File: config.mk
export PLATFORM = ihp-sg13g2
export DESIGN_NAME = aion_guardian_scheduler_flat
export DESIGN_NICKNAME = d
export VERILOG_FILES = /design/src/rtl/aion_guardian_scheduler_if.sv /design/src/rtl/aion_guardian_scheduler.sv /design/src/flat_wrapper.sv
export SDC_FILE = /design/constraint.sdc
export NUM_CORES = 1
export LEC_CHECK = 0
export BUFFER_PORTS_ARGS = -buffer_cell sg13g2_buf_1
export CORE_ASPECT_RATIO = 0.9
export CORE_MARGIN = 30
export CORE_UTILIZATION = 40
export DETAILED_ROUTE_END_ITERATION = 8
export GPL_TIMING_DRIVEN = 0
export PLACE_DENSITY = 0.62
export SYNTH_ARGS = -nofsm -noshare
export SYNTH_HDL_FRONTEND = slang
export SYNTH_SLANG_ARGS = --single-unit
File: constraint.sdc
create_clock -name clk -period 1.82 [get_ports clk]
set_input_delay 0.091 -clock clk [delete_from_list [all_inputs] [get_ports clk]]
set_output_delay 0.091 -clock clk [all_outputs]
set_load 0.02 [all_outputs]
File: src/rtl/aion_guardian_scheduler_if.sv
// Guardian sample streams: thermal core and geometry edge valid/ready pairs.
interface aion_guardian_scheduler_if;
  logic [31:0] core_temp;
  logic        core_valid;
  logic        core_ready;
  logic [31:0] edge_z;
  logic        edge_valid;
  logic        edge_ready;

  modport master (
    output core_temp, core_valid, edge_z, edge_valid,
    input  core_ready, edge_ready
  );

  modport slave (
    input  core_temp, core_valid, edge_z, edge_valid,
    output core_ready, edge_ready
  );
endinterface

File: src/rtl/aion_guardian_scheduler.sv
// Guardian safety scheduler: buffers and round-robin arbitrates the thermal and
// geometry streams into one limit comparator, debounces violations, watchdogs
// both streams and runs the SCRAM latch/acknowledge state machine.
module aion_guardian_scheduler #(
  parameter logic [31:0] MIN_DIST      = 32'h0000_2666,
  parameter logic [31:0] MAX_TEMP      = 32'h0064_0000,
  parameter int unsigned DEBOUNCE      = 3,
  parameter int unsigned STALE_TIMEOUT = 1024,
  parameter int unsigned HOLD_CYCLES   = 16
) (
  input  logic                          clk,
  input  logic                          rst_n,
  aion_guardian_scheduler_if.slave      bus,
  input  logic                          scram_ack,
  output logic                          scram_alarm,
  output logic [2:0]                    trip_cause,
  output logic [1:0]                    state
);

  localparam int unsigned WDW = $clog2(STALE_TIMEOUT + 1);
  localparam int unsigned HW  = $clog2(HOLD_CYCLES + 1);
  localparam logic [WDW-1:0] STALE_LIM = WDW'(STALE_TIMEOUT);
  localparam logic [HW-1:0]  HOLD_LIM  = HW'(HOLD_CYCLES);
  localparam logic [3:0]     DEB       = 4'(DEBOUNCE);
  localparam logic [3:0]     DEB_M1    = 4'(DEBOUNCE - 1);

  typedef enum logic [1:0] {
    ARMED   = 2'd0,
    PENDING = 2'd1,
    SCRAM   = 2'd2,
    RECOVER = 2'd3
  } fsm_t;

  fsm_t            state_q, state_d;
  logic            core_full, edge_full;
  logic [31:0]     core_buf, edge_buf;
  logic            rr_edge;
  logic            grant_core, grant_edge;
  logic            core_acc, edge_acc;
  logic            core_hi, edge_hi;
  logic            core_viol, edge_viol, core_ok, edge_ok, any_viol;
  logic [3:0]      cnt_core, cnt_edge;
  logic [WDW-1:0]  wd_core, wd_edge;
  logic            stale_any;
  logic            deb_pend, deb_scram;
  logic [HW-1:0]   hold_q, hold_d;
  logic            seen_core, seen_edge, seen_core_d, seen_edge_d;
  logic            alarm_d, clr_cnt;
  logic [2:0]      cause_d;

  // Ready is simply "holding register empty", so it is already a flop output.
  assign bus.core_ready = ~core_full;
  assign bus.edge_ready = ~edge_full;
  assign core_acc       = bus.core_valid & ~core_full;
  assign edge_acc       = bus.edge_valid & ~edge_full;

  // Arbiter: a lone entry wins; a contested cycle goes to the pointed channel.
  always_comb begin
    grant_core = core_full;
    grant_edge = edge_full;
    if (core_full && edge_full) begin
      grant_core = ~rr_edge;
      grant_edge = rr_edge;
    end
  end

  // Limit check on the granted sample; equality is safe.
  always_comb begin
    core_hi   = core_buf > MAX_TEMP;
    edge_hi   = edge_buf > MIN_DIST;
    core_viol = grant_core & core_hi;
    edge_viol = grant_edge & edge_hi;
    core_ok   = grant_core & ~core_hi;
    edge_ok   = grant_edge & ~edge_hi;
    any_viol  = core_viol | edge_viol;
    stale_any = (wd_core == STALE_LIM) | (wd_edge == STALE_LIM);
    deb_pend  = (core_viol & (cnt_core == DEB_M1)) | (edge_viol & (cnt_edge == DEB_M1));
    deb_scram = (core_viol & (cnt_core >= DEB)) | (edge_viol & (cnt_edge >= DEB));
  end

  // State register.
  always_ff @(posedge clk or negedge rst_n) begin
    if (!rst_n) state_q <= ARMED;
    else        state_q <= state_d;
  end

  // Next-state logic.
  always_comb begin
    state_d = state_q;
    case (state_q)
      ARMED: begin
        if (stale_any || deb_scram) state_d = SCRAM;
        else if (deb_pend)          state_d = PENDING;
      end
      PENDING: state_d = SCRAM;
      SCRAM: begin
        if ((hold_q >= HOLD_LIM) && scram_ack) state_d = RECOVER;
      end
      RECOVER: begin
        if (any_viol || stale_any) state_d = SCRAM;
        else if ((seen_core | core_ok) && (seen_edge | edge_ok)) state_d = ARMED;
      end
      default: state_d = ARMED;
    endcase
  end

  // Output / bookkeeping next values derived from the transition.
  always_comb begin
    alarm_d     = (state_d == SCRAM) || (state_d == RECOVER);
    clr_cnt     = (state_q == RECOVER) && (state_d == ARMED);
    cause_d     = trip_cause;
    hold_d      = hold_q;
    seen_core_d = '0;
    seen_edge_d = '0;
    // The tripping event itself is latched together with the leave-ARMED move.
    if (clr_cnt)
      cause_d = '0;
    else if ((state_q != ARMED) || (state_d != ARMED))
      cause_d = trip_cause | {stale_any, edge_viol, core_viol};
    if ((state_d == SCRAM) && (state_q != SCRAM))
      hold_d = '0;
    else if ((state_q == SCRAM) && (hold_q != HOLD_LIM))
      hold_d = hold_q + 1'b1;
    if (state_q == RECOVER) begin
      seen_core_d = seen_core | core_ok;
      seen_edge_d = seen_edge | edge_ok;
    end
  end

  // Registered outputs and FSM bookkeeping.
  always_ff @(posedge clk or negedge rst_n) begin
    if (!rst_n) begin
      scram_alarm <= 1'b0;
      trip_cause  <= '0;
      hold_q      <= '0;
      seen_core   <= 1'b0;
      seen_edge   <= 1'b0;
    end else begin
      scram_alarm <= alarm_d;
      trip_cause  <= cause_d;
      hold_q      <= hold_d;
      seen_core   <= seen_core_d;
      seen_edge   <= seen_edge_d;
    end
  end

  // Holding buffers, round-robin pointer, debounce counters and watchdogs.
  always_ff @(posedge clk or negedge rst_n) begin
    if (!rst_n) begin
      core_full <= 1'b0;
      edge_full <= 1'b0;
      core_buf  <= '0;
      edge_buf  <= '0;
      rr_edge   <= 1'b0;
      cnt_core  <= '0;
      cnt_edge  <= '0;
      wd_core   <= '0;
      wd_edge   <= '0;
    end else begin
      core_full <= core_acc | (core_full & ~grant_core);
      edge_full <= edge_acc | (edge_full & ~grant_edge);
      if (core_acc) core_buf <= bus.core_temp;
      if (edge_acc) edge_buf <= bus.edge_z;
      if (core_full && edge_full) rr_edge <= ~rr_edge;

      if (clr_cnt)                          cnt_core <= '0;
      else if (core_viol && cnt_core != 4'hF) cnt_core <= cnt_core + 4'd1;
      else if (core_ok)                     cnt_core <= '0;

      if (clr_cnt)                          cnt_edge <= '0;
      else if (edge_viol && cnt_edge != 4'hF) cnt_edge <= cnt_edge + 4'd1;
      else if (edge_ok)                     cnt_edge <= '0;

      if (core_acc)                  wd_core <= '0;
      else if (wd_core != STALE_LIM) wd_core <= wd_core + 1'b1;
      if (edge_acc)                  wd_edge <= '0;
      else if (wd_edge != STALE_LIM) wd_edge <= wd_edge + 1'b1;
    end
  end

  assign state = state_q;

endmodule

File: src/flat_wrapper.sv
// flat-port wrapper written by rule: the top's interface ports become plain ports
module aion_guardian_scheduler_flat 
#(
  parameter logic [31:0] MIN_DIST      = 32'h0000_2666,
  parameter logic [31:0] MAX_TEMP      = 32'h0064_0000,
  parameter int unsigned DEBOUNCE      = 3,
  parameter int unsigned STALE_TIMEOUT = 1024,
  parameter int unsigned HOLD_CYCLES   = 16
)
  (clk, rst_n, scram_ack, scram_alarm, trip_cause, state, bus_core_temp, bus_core_valid, bus_edge_z, bus_edge_valid, bus_core_ready, bus_edge_ready);
  aion_guardian_scheduler_if bus_i ();
  input  logic clk;
  input  logic rst_n;
  input  logic scram_ack;
  output logic scram_alarm;
  output logic [2:0] trip_cause;
  output logic [1:0] state;
  input wire logic [$bits(bus_i.core_temp)-1:0] bus_core_temp;
  input wire logic [$bits(bus_i.core_valid)-1:0] bus_core_valid;
  input wire logic [$bits(bus_i.edge_z)-1:0] bus_edge_z;
  input wire logic [$bits(bus_i.edge_valid)-1:0] bus_edge_valid;
  output wire logic [$bits(bus_i.core_ready)-1:0] bus_core_ready;
  output wire logic [$bits(bus_i.edge_ready)-1:0] bus_edge_ready;
  assign bus_i.core_temp = bus_core_temp;
  assign bus_i.core_valid = bus_core_valid;
  assign bus_i.edge_z = bus_edge_z;
  assign bus_i.edge_valid = bus_edge_valid;
  assign bus_core_ready = bus_i.core_ready;
  assign bus_edge_ready = bus_i.edge_ready;
  aion_guardian_scheduler #(.MIN_DIST(MIN_DIST), .MAX_TEMP(MAX_TEMP), .DEBOUNCE(DEBOUNCE), .STALE_TIMEOUT(STALE_TIMEOUT), .HOLD_CYCLES(HOLD_CYCLES)) u_core (.clk(clk), .rst_n(rst_n), .bus(bus_i), .scram_ack(scram_ack), .scram_alarm(scram_alarm), .trip_cause(trip_cause), .state(state));
endmodule
==> flow_summary.ini, run 1 <==
[floorplanning]
dieHeight_um = 203
initial_core_util = 0.410
fp.coreArea_mm2 = 0.0222
n_tap_cell = 0
die-area_mm2 = 0.0445
num_rows = 37
die_w_um = 219
num_io_pins = 77

[pwr]
max-vdd-ir-drop_mv = 28.2
p_per_area_mw_per_mm2 = 648
power_leakage_nw = 745
total_power_w = 0.00764

[outcome]
outcome = finished, violations left
violations = max-fanout violations

[finish]
final_cell_mix = buf_1 (128), dfrbpq_1 (109), mux2_1 (65), dlygate4sd3_1 (65), nor2_1 (41)
num_antenna_cells = 0
fillers = 1157
layout-drive-gt1-share = 0.0507
layout_commonest_cell = buf_1
final_nets = 699
syn2layout_area_growth_pct = 29.2
fin_util = 0.530

[clock_network]
clockBufferDepth = 2
clk_pin_slew_worst_paths_ns = 0.03
cts_tree = done
cts_sinks = 109
htreeDepth = 4
cts-buffers-inserted = 17
cts_root_buf = buf_8
clk_latency_ns = 0.30

[sta]
fin_skew_ns = 0.0101
drv_fanout = 1
hold_slack_ns = 0.107
hold_viol = 0
min_period_ns = 1.68
fmax_mhz = 594
rsz0062_at_grt = no
totalNegativeSetupSlack_ns = 0
slew_headroom = 0.847
setup_violations = 0
fin_crit_sh = 0.925
slew_viol_final = 0
worst_pin_slew_ns = 0.383
setup_ws_ns = 0.136

[worst_setup_path]
worst-setup-path-type = flip-flop to flip-flop
cp_max_fo = 8
arrival_ns = 1.86
startpoint_type = flip-flop
required_ns = 2.00
end_kind = flip-flop

[route]
drtIter0Drc = 165
wl_metal3_um = 7850
routed_via_density = 6.03
drtAntennaViolNets = 0
drt-metal2-wl_um = 9790
routed-wl-metal4_um = 182
vias = 3803
wl_um = 17800
first_pass_iters = 6
drc = 0
avgRoutedWirePerCell_um = 28.2

[synthesis]
synth_top_cell_area_share = 0.586
synth_comb_area_leader = simple AND/OR/NAND/NOR gates
synth_ff_type = dfrbpq_1
synth-xor-area-share = 0.0398
ys_seq_elements = 109
yosysTopAreaCell = dfrbpq_1
synth_area_leaders = dfrbpq_1 (59%), mux2_1 (13%), nor2_1 (3.3%)
syn_area_mm2 = 0.00912
avgSynthCellArea_um2 = 20.9
synth.area.mux_share = 0.129
syn_nets = 505
ys_types = 29
syn_inst = 436
yosys_warnings = 1
ys_seq_area_frac = 0.586
synth_compound_area_frac = 0.0669
synth-simple-area-share = 0.149

[global_route]
track_usage = 0.0551
antenna_found_initial = 0
overflow = 0
grt_max_degree = 17
grt_pass1_wl_um = 28500
grt_pass1_vias = 4236

[placement]
gp_congestion = 0.531
place_ws_ns = -0.202
hpwlAfterDp_um = 13400
port_buffers = 76

[job]
drv_cap = 0

[hold_path]
worstHoldPathType = input port to flip-flop
worst paths after layout:
path	slack [ns]	depth (start not counted)	endpoint	start
worst max register to register	0.14	11	u_core.cnt_edge[1]	u_core.core_buf[9]
worst min register to register	0.31	2	u_core.trip_cause[2]	u_core.trip_cause[2]
worst max-delay path	0.14	11	u_core.cnt_edge[1]	u_core.core_buf[9]
worst min-delay path	0.11	3	u_core.state[0]	scram_ack
max in group asynchronous	1.09	4	u_core.edge_buf[30]	rst_n
min in group asynchronous	0.19	2	u_core.edge_buf[31]	rst_n
state kept, by name (all words and copies together) (netlist names):
name,count
u_core.scram_alarm,1
u_core.core_full,1
u_core.wd_edge,11
u_core.state,1
u_core.cnt_core,4
u_core.hold_q,5
u_core.rr_edge,1
u_core.trip_cause,3
u_core.cnt_edge,4
u_core.edge_buf,32
u_core.edge_full,1
u_core.core_buf,32
u_core.seen_edge,1
u_core.seen_core,1
u_core.wd_core,11
what timing repair did:
item | CTS | global route
setup buffers | 0 | 4
setup endpoints to repair | 8 | 8
endpoints found under the hold margin | 65 | 0
pin swaps | 0 | 4
hold buffers | 65 | 0
gates resized for setup | 4 | 5
logic make-up after synthesis:
logic type,Yosys count
and+or+nand+nor,145
DFF,109
buffers and inverters,37
xor gates and xnor gates,25
AOI/OAI and AO/OA,55
muxes,65
critical path, stage by stage (launching register included):
cell and delay (ns):
dfrbpq_1 0.18, or4_1 0.23, nor4_2 0.14, a21o_1 0.14
buf_4 0.10, buf_4 0.11, a21oi_2 0.09, buf_4 0.13
nor4_2 0.14, buf_8 0.12, buf_4 0.11, o21ai_1 0.07
synthesized netlist by cell type, types with 5 or more instances:
master,count
a21o_1,8
a21oi_1,14
a221oi_1,14
buf_1,23
dfrbpq_1,109
inv_1,12
mux2_1,65
nand2_1,23
nand2b_1,6
nand3_1,18
nand4_1,5
nor2_1,41
nor2b_1,8
nor3_1,6
nor4_1,11
nor4_2,5
o21ai_1,18
xnor2_1,11
xor2_1,14
per-stage QoR:
step           cell area, µm²  std cells
2_1_floorplan            9120        436
6_report                11800        631
5_1_grt                 11800        631
3_5_place_dp             9890        542
3_3_place_gp             9670        512
4_1_cts                 11700        627
routing by layer:
metal | vias up | share of wire | GRT usage
Metal1 | 2018 | - | -
Metal2 | 1734 | 0.55 | 0.138
Metal3 | 51 | 0.44 | 0.0873
Metal4 | 0 | 0.010 | 0
Metal5 | - | 0 | 0
where the power goes:
| group | internal [W] | switching, W | total [W] |
|---|---|---|---|
| Sequential | 0.00408 | 0.000284 | 0.00436 |
| Combinational | 0.000685 | 0.000597 | 0.00128 |
| Clock | 0.00132 | 0.000673 | 0.00199 |
| Total | 0.00608 | 0.00155 | 0.00764 |
final cells by class:
cell class / count / area [µm²] / area share
multi-input cells: 290 / 3520 / 0.299
plain buffers: 25 / 205 / 0.0174
clock inverters: 3 / 16.3 / 0.00139
clock buffers: 17 / 749 / 0.0636
flip-flops and latches: 109 / 5340 / 0.453
inverters: 12 / 65.3 / 0.00555
repair buffers: 175 / 1890 / 0.160
No activity file was read; power rests on OpenSTA's default activity.
==> inputs of run 2 (changes only) <==
--- a/config.mk
+++ b/config.mk
@@ -6,12 +6,12 @@
 export NUM_CORES = 1
 export LEC_CHECK = 0
 export BUFFER_PORTS_ARGS = -buffer_cell sg13g2_buf_1
-export CORE_ASPECT_RATIO = 0.9
 export CORE_MARGIN = 30
 export CORE_UTILIZATION = 40
 export DETAILED_ROUTE_END_ITERATION = 8
 export GPL_TIMING_DRIVEN = 0
 export PLACE_DENSITY = 0.62
+export SLEW_MARGIN = 20
 export SYNTH_ARGS = -nofsm -noshare
 export SYNTH_HDL_FRONTEND = slang
 export SYNTH_SLANG_ARGS = --single-unit
==> flow_summary.ini, run 2 (synthesis gave the netlist of run 1 again) <==
[outcome]
outcome = finished, violations left
violations = max-fanout violations

[worst_setup_path]
r2r-end = u_core.cnt_core[2]
cp_max_fo = 8
crit_end = u_core.cnt_core[2]
critPathLaunch = u_core.core_buf[10]
required_ns = 2.00
end_kind = flip-flop
arrival_ns = 1.83
worst-setup-path-type = flip-flop to flip-flop
worst-r2r-setup-slack_ns = 0.16
worstRegToRegCells = 11
startpoint_type = flip-flop
crit-reg2reg-launch = u_core.core_buf[10]

[route]
drtIter0Drc = 129
vias = 3784
routed_via_density = 6.02
avgRoutedWirePerCell_um = 28.0
first_pass_iters = 4
wl_um = 17600
drc = 0
drtAntennaViolNets = 0

[floorplanning]
fp.coreArea_mm2 = 0.0222
die_w_um = 211
n_tap_cell = 0
num_rows = 39
initial_core_util = 0.410
dieHeight_um = 211
num_io_pins = 77
die-area_mm2 = 0.0445

[pwr]
max-vdd-ir-drop_mv = 10.0
p_per_area_mw_per_mm2 = 646
power_leakage_nw = 742
total_power_w = 0.00761

[sta]
setup_violations = 0
rsz0062_at_grt = no
drv_fanout = 1
min_period_ns = 1.66
fin_crit_sh = 0.911
slew_viol_final = 0
worst_pin_slew_ns = 0.386
hold_viol = 0
fin_skew_ns = 0.00331
totalNegativeSetupSlack_ns = 0
slew_headroom = 0.846
fmax_mhz = 603

[clock_network]
htreeDepth = 4
cts_tree = done
cts-buffers-inserted = 17
cts_sinks = 109
clk_pin_slew_worst_paths_ns = 0.03
clockBufferDepth = 2
clk_latency_ns = 0.30
cts_root_buf = buf_8

[finish]
final_nets = 697
top_regs = u_core.core_buf (32), u_core.edge_buf (32)
syn2layout_area_growth_pct = 29.3
layout-drive-gt1-share = 0.0541
num_antenna_cells = 0
layout_commonest_cell = buf_1
final_cell_mix = buf_1 (126), dfrbpq_1 (109), mux2_1 (65), dlygate4sd3_1 (65), nor2_1 (41)
fillers = 1178

[placement]
gp_congestion = 0.527
hpwlAfterDp_um = 13300
port_buffers = 76

[hold_path]
worstHoldPathType = input port to flip-flop

[global_route]
grt_pass1_wl_um = 27700
antenna_found_initial = 0
grt_max_degree = 17
grt_pass1_vias = 4111
track_usage = 0.0542
overflow = 0

[job]
drv_cap = 0
run 2: worst min path at each step:
| stage | startpoint | end | slack, ns | cells past startpoint |
|---|---|---|---|---|
| 6_report | scram_ack | u_core.state[0] | 0.11 | 3 |
| 5_1_grt | scram_ack | u_core.state[0] | 0.10 | 3 |
| 4_1_cts | scram_ack | u_core.state[0] | 0.10 | 3 |
| 3_5_place_dp | bus_edge_valid | u_core.wd_edge[0] | 0.27 | 2 |
| 3_3_place_gp | bus_edge_valid | u_core.wd_edge[0] | 0.26 | 2 |
| 2_1_floorplan | bus_edge_valid | u_core.wd_edge[0] | 0.18 | 1 |
run 2: metal layers:
| metal | vias up | track usage | routed length [µm] |
|---|---|---|---|
| Metal3 | 35 | 0.0850 | 7530 |
| Metal1 | 2020 | - | - |
| Metal5 | - | 0 | 0 |
| Metal4 | 0 | 0.0000975 | 133 |
| Metal2 | 1729 | 0.137 | 9960 |
run 2: repair_timing:
item | in CTS | in global routing
pin swaps | 0 | 4
gates resized for setup | 3 | 8
setup buffers | 0 | 2
hold buffers | 65 | 0
endpoints found under the hold margin | 65 | 0
endpoints found under the setup margin | 8 | 8
run 2: power breakdown:
part           total, W  internal (W)  switching, W
clock network   0.00198       0.00132      0.000659
logic           0.00127      0.000683      0.000583
registers       0.00437       0.00408      0.000289
run 2: worst max-delay path, stage by stage (launching register included):
cell	delay [ns]
dfrbpq_1	0.18
or4_1	0.23
nor4_2	0.12
a21o_1	0.14
buf_4	0.10
buf_2	0.12
a21oi_2	0.09
buf_4	0.12
nor4_2	0.13
buf_8	0.12
buf_4	0.11
o21ai_1	0.07
run 2: metrics by stage:
stage / utilization / setup WS (ns) / instance area [µm²] / hold WS (ns) / instances
2_1_floorplan: - / 0.446 / 9120 / 0.180 / 436
3_3_place_gp: 0.435 / -1.07 / 9670 / 0.263 / 512
3_5_place_dp: 0.445 / -0.147 / 9890 / 0.268 / 542
4_1_cts: 0.527 / 0.00627 / 11700 / 0.102 / 627
5_1_grt: 0.530 / 0.0289 / 11800 / 0.101 / 629
6_report: 0.530 / 0.162 / 11800 / 0.112 / 629
run 2: area by class of cell:
class	instances	area, µm²	area share
buffer	25	205	0.0174
multi-input combinational	290	3540	0.300
inverter	12	65.3	0.00554
timing repair buffer	173	1870	0.159
sequential	109	5340	0.453
clock buffer	17	749	0.0636
clock inverter	3	16.3	0.00139
==> inputs of run 3 (changes only) <==
--- a/config.mk
+++ b/config.mk
@@ -6,7 +6,6 @@
 export NUM_CORES = 1
 export LEC_CHECK = 0
 export BUFFER_PORTS_ARGS = -buffer_cell sg13g2_buf_1
-export CORE_MARGIN = 30
 export CORE_UTILIZATION = 40
 export DETAILED_ROUTE_END_ITERATION = 8
 export GPL_TIMING_DRIVEN = 0
==> flow_summary.ini, run 3 (synthesis gave the netlist of run 1 again) <==
[outcome]
outcome = finished, violations left
violations = max-fanout violations

[finish]
final_cell_mix = buf_1 (131), dfrbpq_1 (109), mux2_1 (65), dlygate4sd3_1 (65), nor2_1 (41)
layout-drive-gt1-share = 0.0505
finalInstanceArea_mm2 = 0.0118
top_regs = u_core.core_buf (32), u_core.edge_buf (32)
syn2layout_area_growth_pct = 29.7
layout_commonest_cell = buf_1
fillers = 1160
fin_util = 0.534
fin_cells = 634
final_nets = 702
num_antenna_cells = 0

[floorplanning]
num_io_pins = 77
die_w_um = 186
initial_core_util = 0.412
dieHeight_um = 186
num_rows = 39
die-area_mm2 = 0.0346
fp.coreArea_mm2 = 0.0221
n_tap_cell = 0

[clock_network]
cts_root_buf = buf_8
htreeDepth = 4
cts-buffers-inserted = 17
cts_sinks = 109
clockBufferDepth = 2
clk_latency_ns = 0.29
cts_tree = done
clk_pin_slew_worst_paths_ns = 0.03

[sta]
hold_slack_ns = 0.108
worst_pin_slew_ns = 0.363
totalNegativeSetupSlack_ns = 0
setup_violations = 0
fin_skew_ns = 0.00243
min_period_ns = 1.71
fin_crit_sh = 0.938
hold_viol = 0
drv_fanout = 1
fmax_mhz = 586
slew_headroom = 0.855
slew_viol_final = 0

[global_route]
grt_pass1_vias = 4161
track_usage = 0.0657
grt_max_degree = 17
grt_pass1_wl_um = 26200
overflow = 0
antenna_found_initial = 0

[worst_setup_path]
worstRegToRegCells = 11
worst-setup-path-type = flip-flop to flip-flop
startpoint_type = flip-flop
required_ns = 1.97
end_kind = flip-flop
worst-r2r-setup-slack_ns = 0.11
cp_max_fo = 8
r2r-end = u_core.cnt_edge[3]
arrival_ns = 1.85
crit-reg2reg-launch = u_core.core_buf[3]

[pwr]
power_leakage_nw = 737
p_per_area_mw_per_mm2 = 644
max-vdd-ir-drop_mv = 8.98

[placement]
placed_cell_area_mm2 = 0.00989
hpwlAfterDp_um = 12200
gp_congestion = 0.512
port_buffers = 76
dp_cells = 543

[route]
wl_um = 16400
drtAntennaViolNets = 0
avgRoutedWirePerCell_um = 25.8
routed_via_density = 5.94
drc = 0
vias = 3766
drtIter0Drc = 145
first_pass_iters = 4

[hold_path]
hold_depth = 3
worstHoldPathType = input port to flip-flop
holdCritStartpoint = scram_ack
hold_path_end = u_core.state[0]

[job]
drv_cap = 0
-- run 3: layout make-up --
cell class | count | area (µm²) | share of cell area
repair buffers | 178 | 1920 | 0.162
multi-input cells | 290 | 3530 | 0.299
flip-flops and latches | 109 | 5340 | 0.452
clock inverters | 3 | 16.3 | 0.00138
clock buffers | 17 | 749 | 0.0634
inverters | 12 | 65.3 | 0.00553
plain buffers | 25 | 205 | 0.0173
-- run 3: what timing repair did --
action,in CTS,in global routing
hold endpoints to repair,64,1
setup buffers,0,6
pin swaps,0,5
endpoints found under the setup margin,8,8
hold buffers,64,1
resized for setup,4,6
-- run 3: where the power goes --
| part | internal [W] | switching, W | total [W] |
|---|---|---|---|
| combinational | 0.000692 | 0.000590 | 0.00128 |
| sequential | 0.00408 | 0.000277 | 0.00435 |
| clock | 0.00132 | 0.000661 | 0.00198 |
-- run 3: worst max path at each step --
stage,to,from,cells after the start
2_1_floorplan,u_core.cnt_edge[3],u_core.core_buf[10],8
3_3_place_gp,u_core.wd_core[4],rst_n,1
3_5_place_dp,u_core.cnt_edge[3],u_core.core_buf[10],11
4_1_cts,u_core.cnt_edge[3],u_core.core_buf[10],11
5_1_grt,u_core.cnt_edge[3],u_core.core_buf[3],11
6_report,u_core.cnt_edge[3],u_core.core_buf[3],11
-- run 3: metrics by stage --
step / power (W) / setup slack, ns
detailed placement: 0.00556 / -0.196
global route: 0.00794 / -0.0110
floorplan: 0.00519 / 0.446
global placement: 0.00550 / -1.03
finish: 0.00762 / 0.113
CTS: 0.00765 / 0.0225
-- run 3: critical path: stages, from the launching register on --
cell      delay [ns]
dfrbpq_1        0.18
or4_1           0.23
nor4_2          0.19
a21o_1          0.15
buf_4           0.09
buf_4           0.11
a21oi_2         0.10
buf_8           0.12
nor4_2          0.12
buf_8           0.11
buf_4           0.11
a221oi_1        0.05
-- run 3: layer usage --
metal	vias up	wire [µm]	track usage
Metal5	-	0	0
Metal4	0	235	0
Metal3	48	7380	0.108
Metal2	1687	8740	0.159
Metal1	2031	-	-
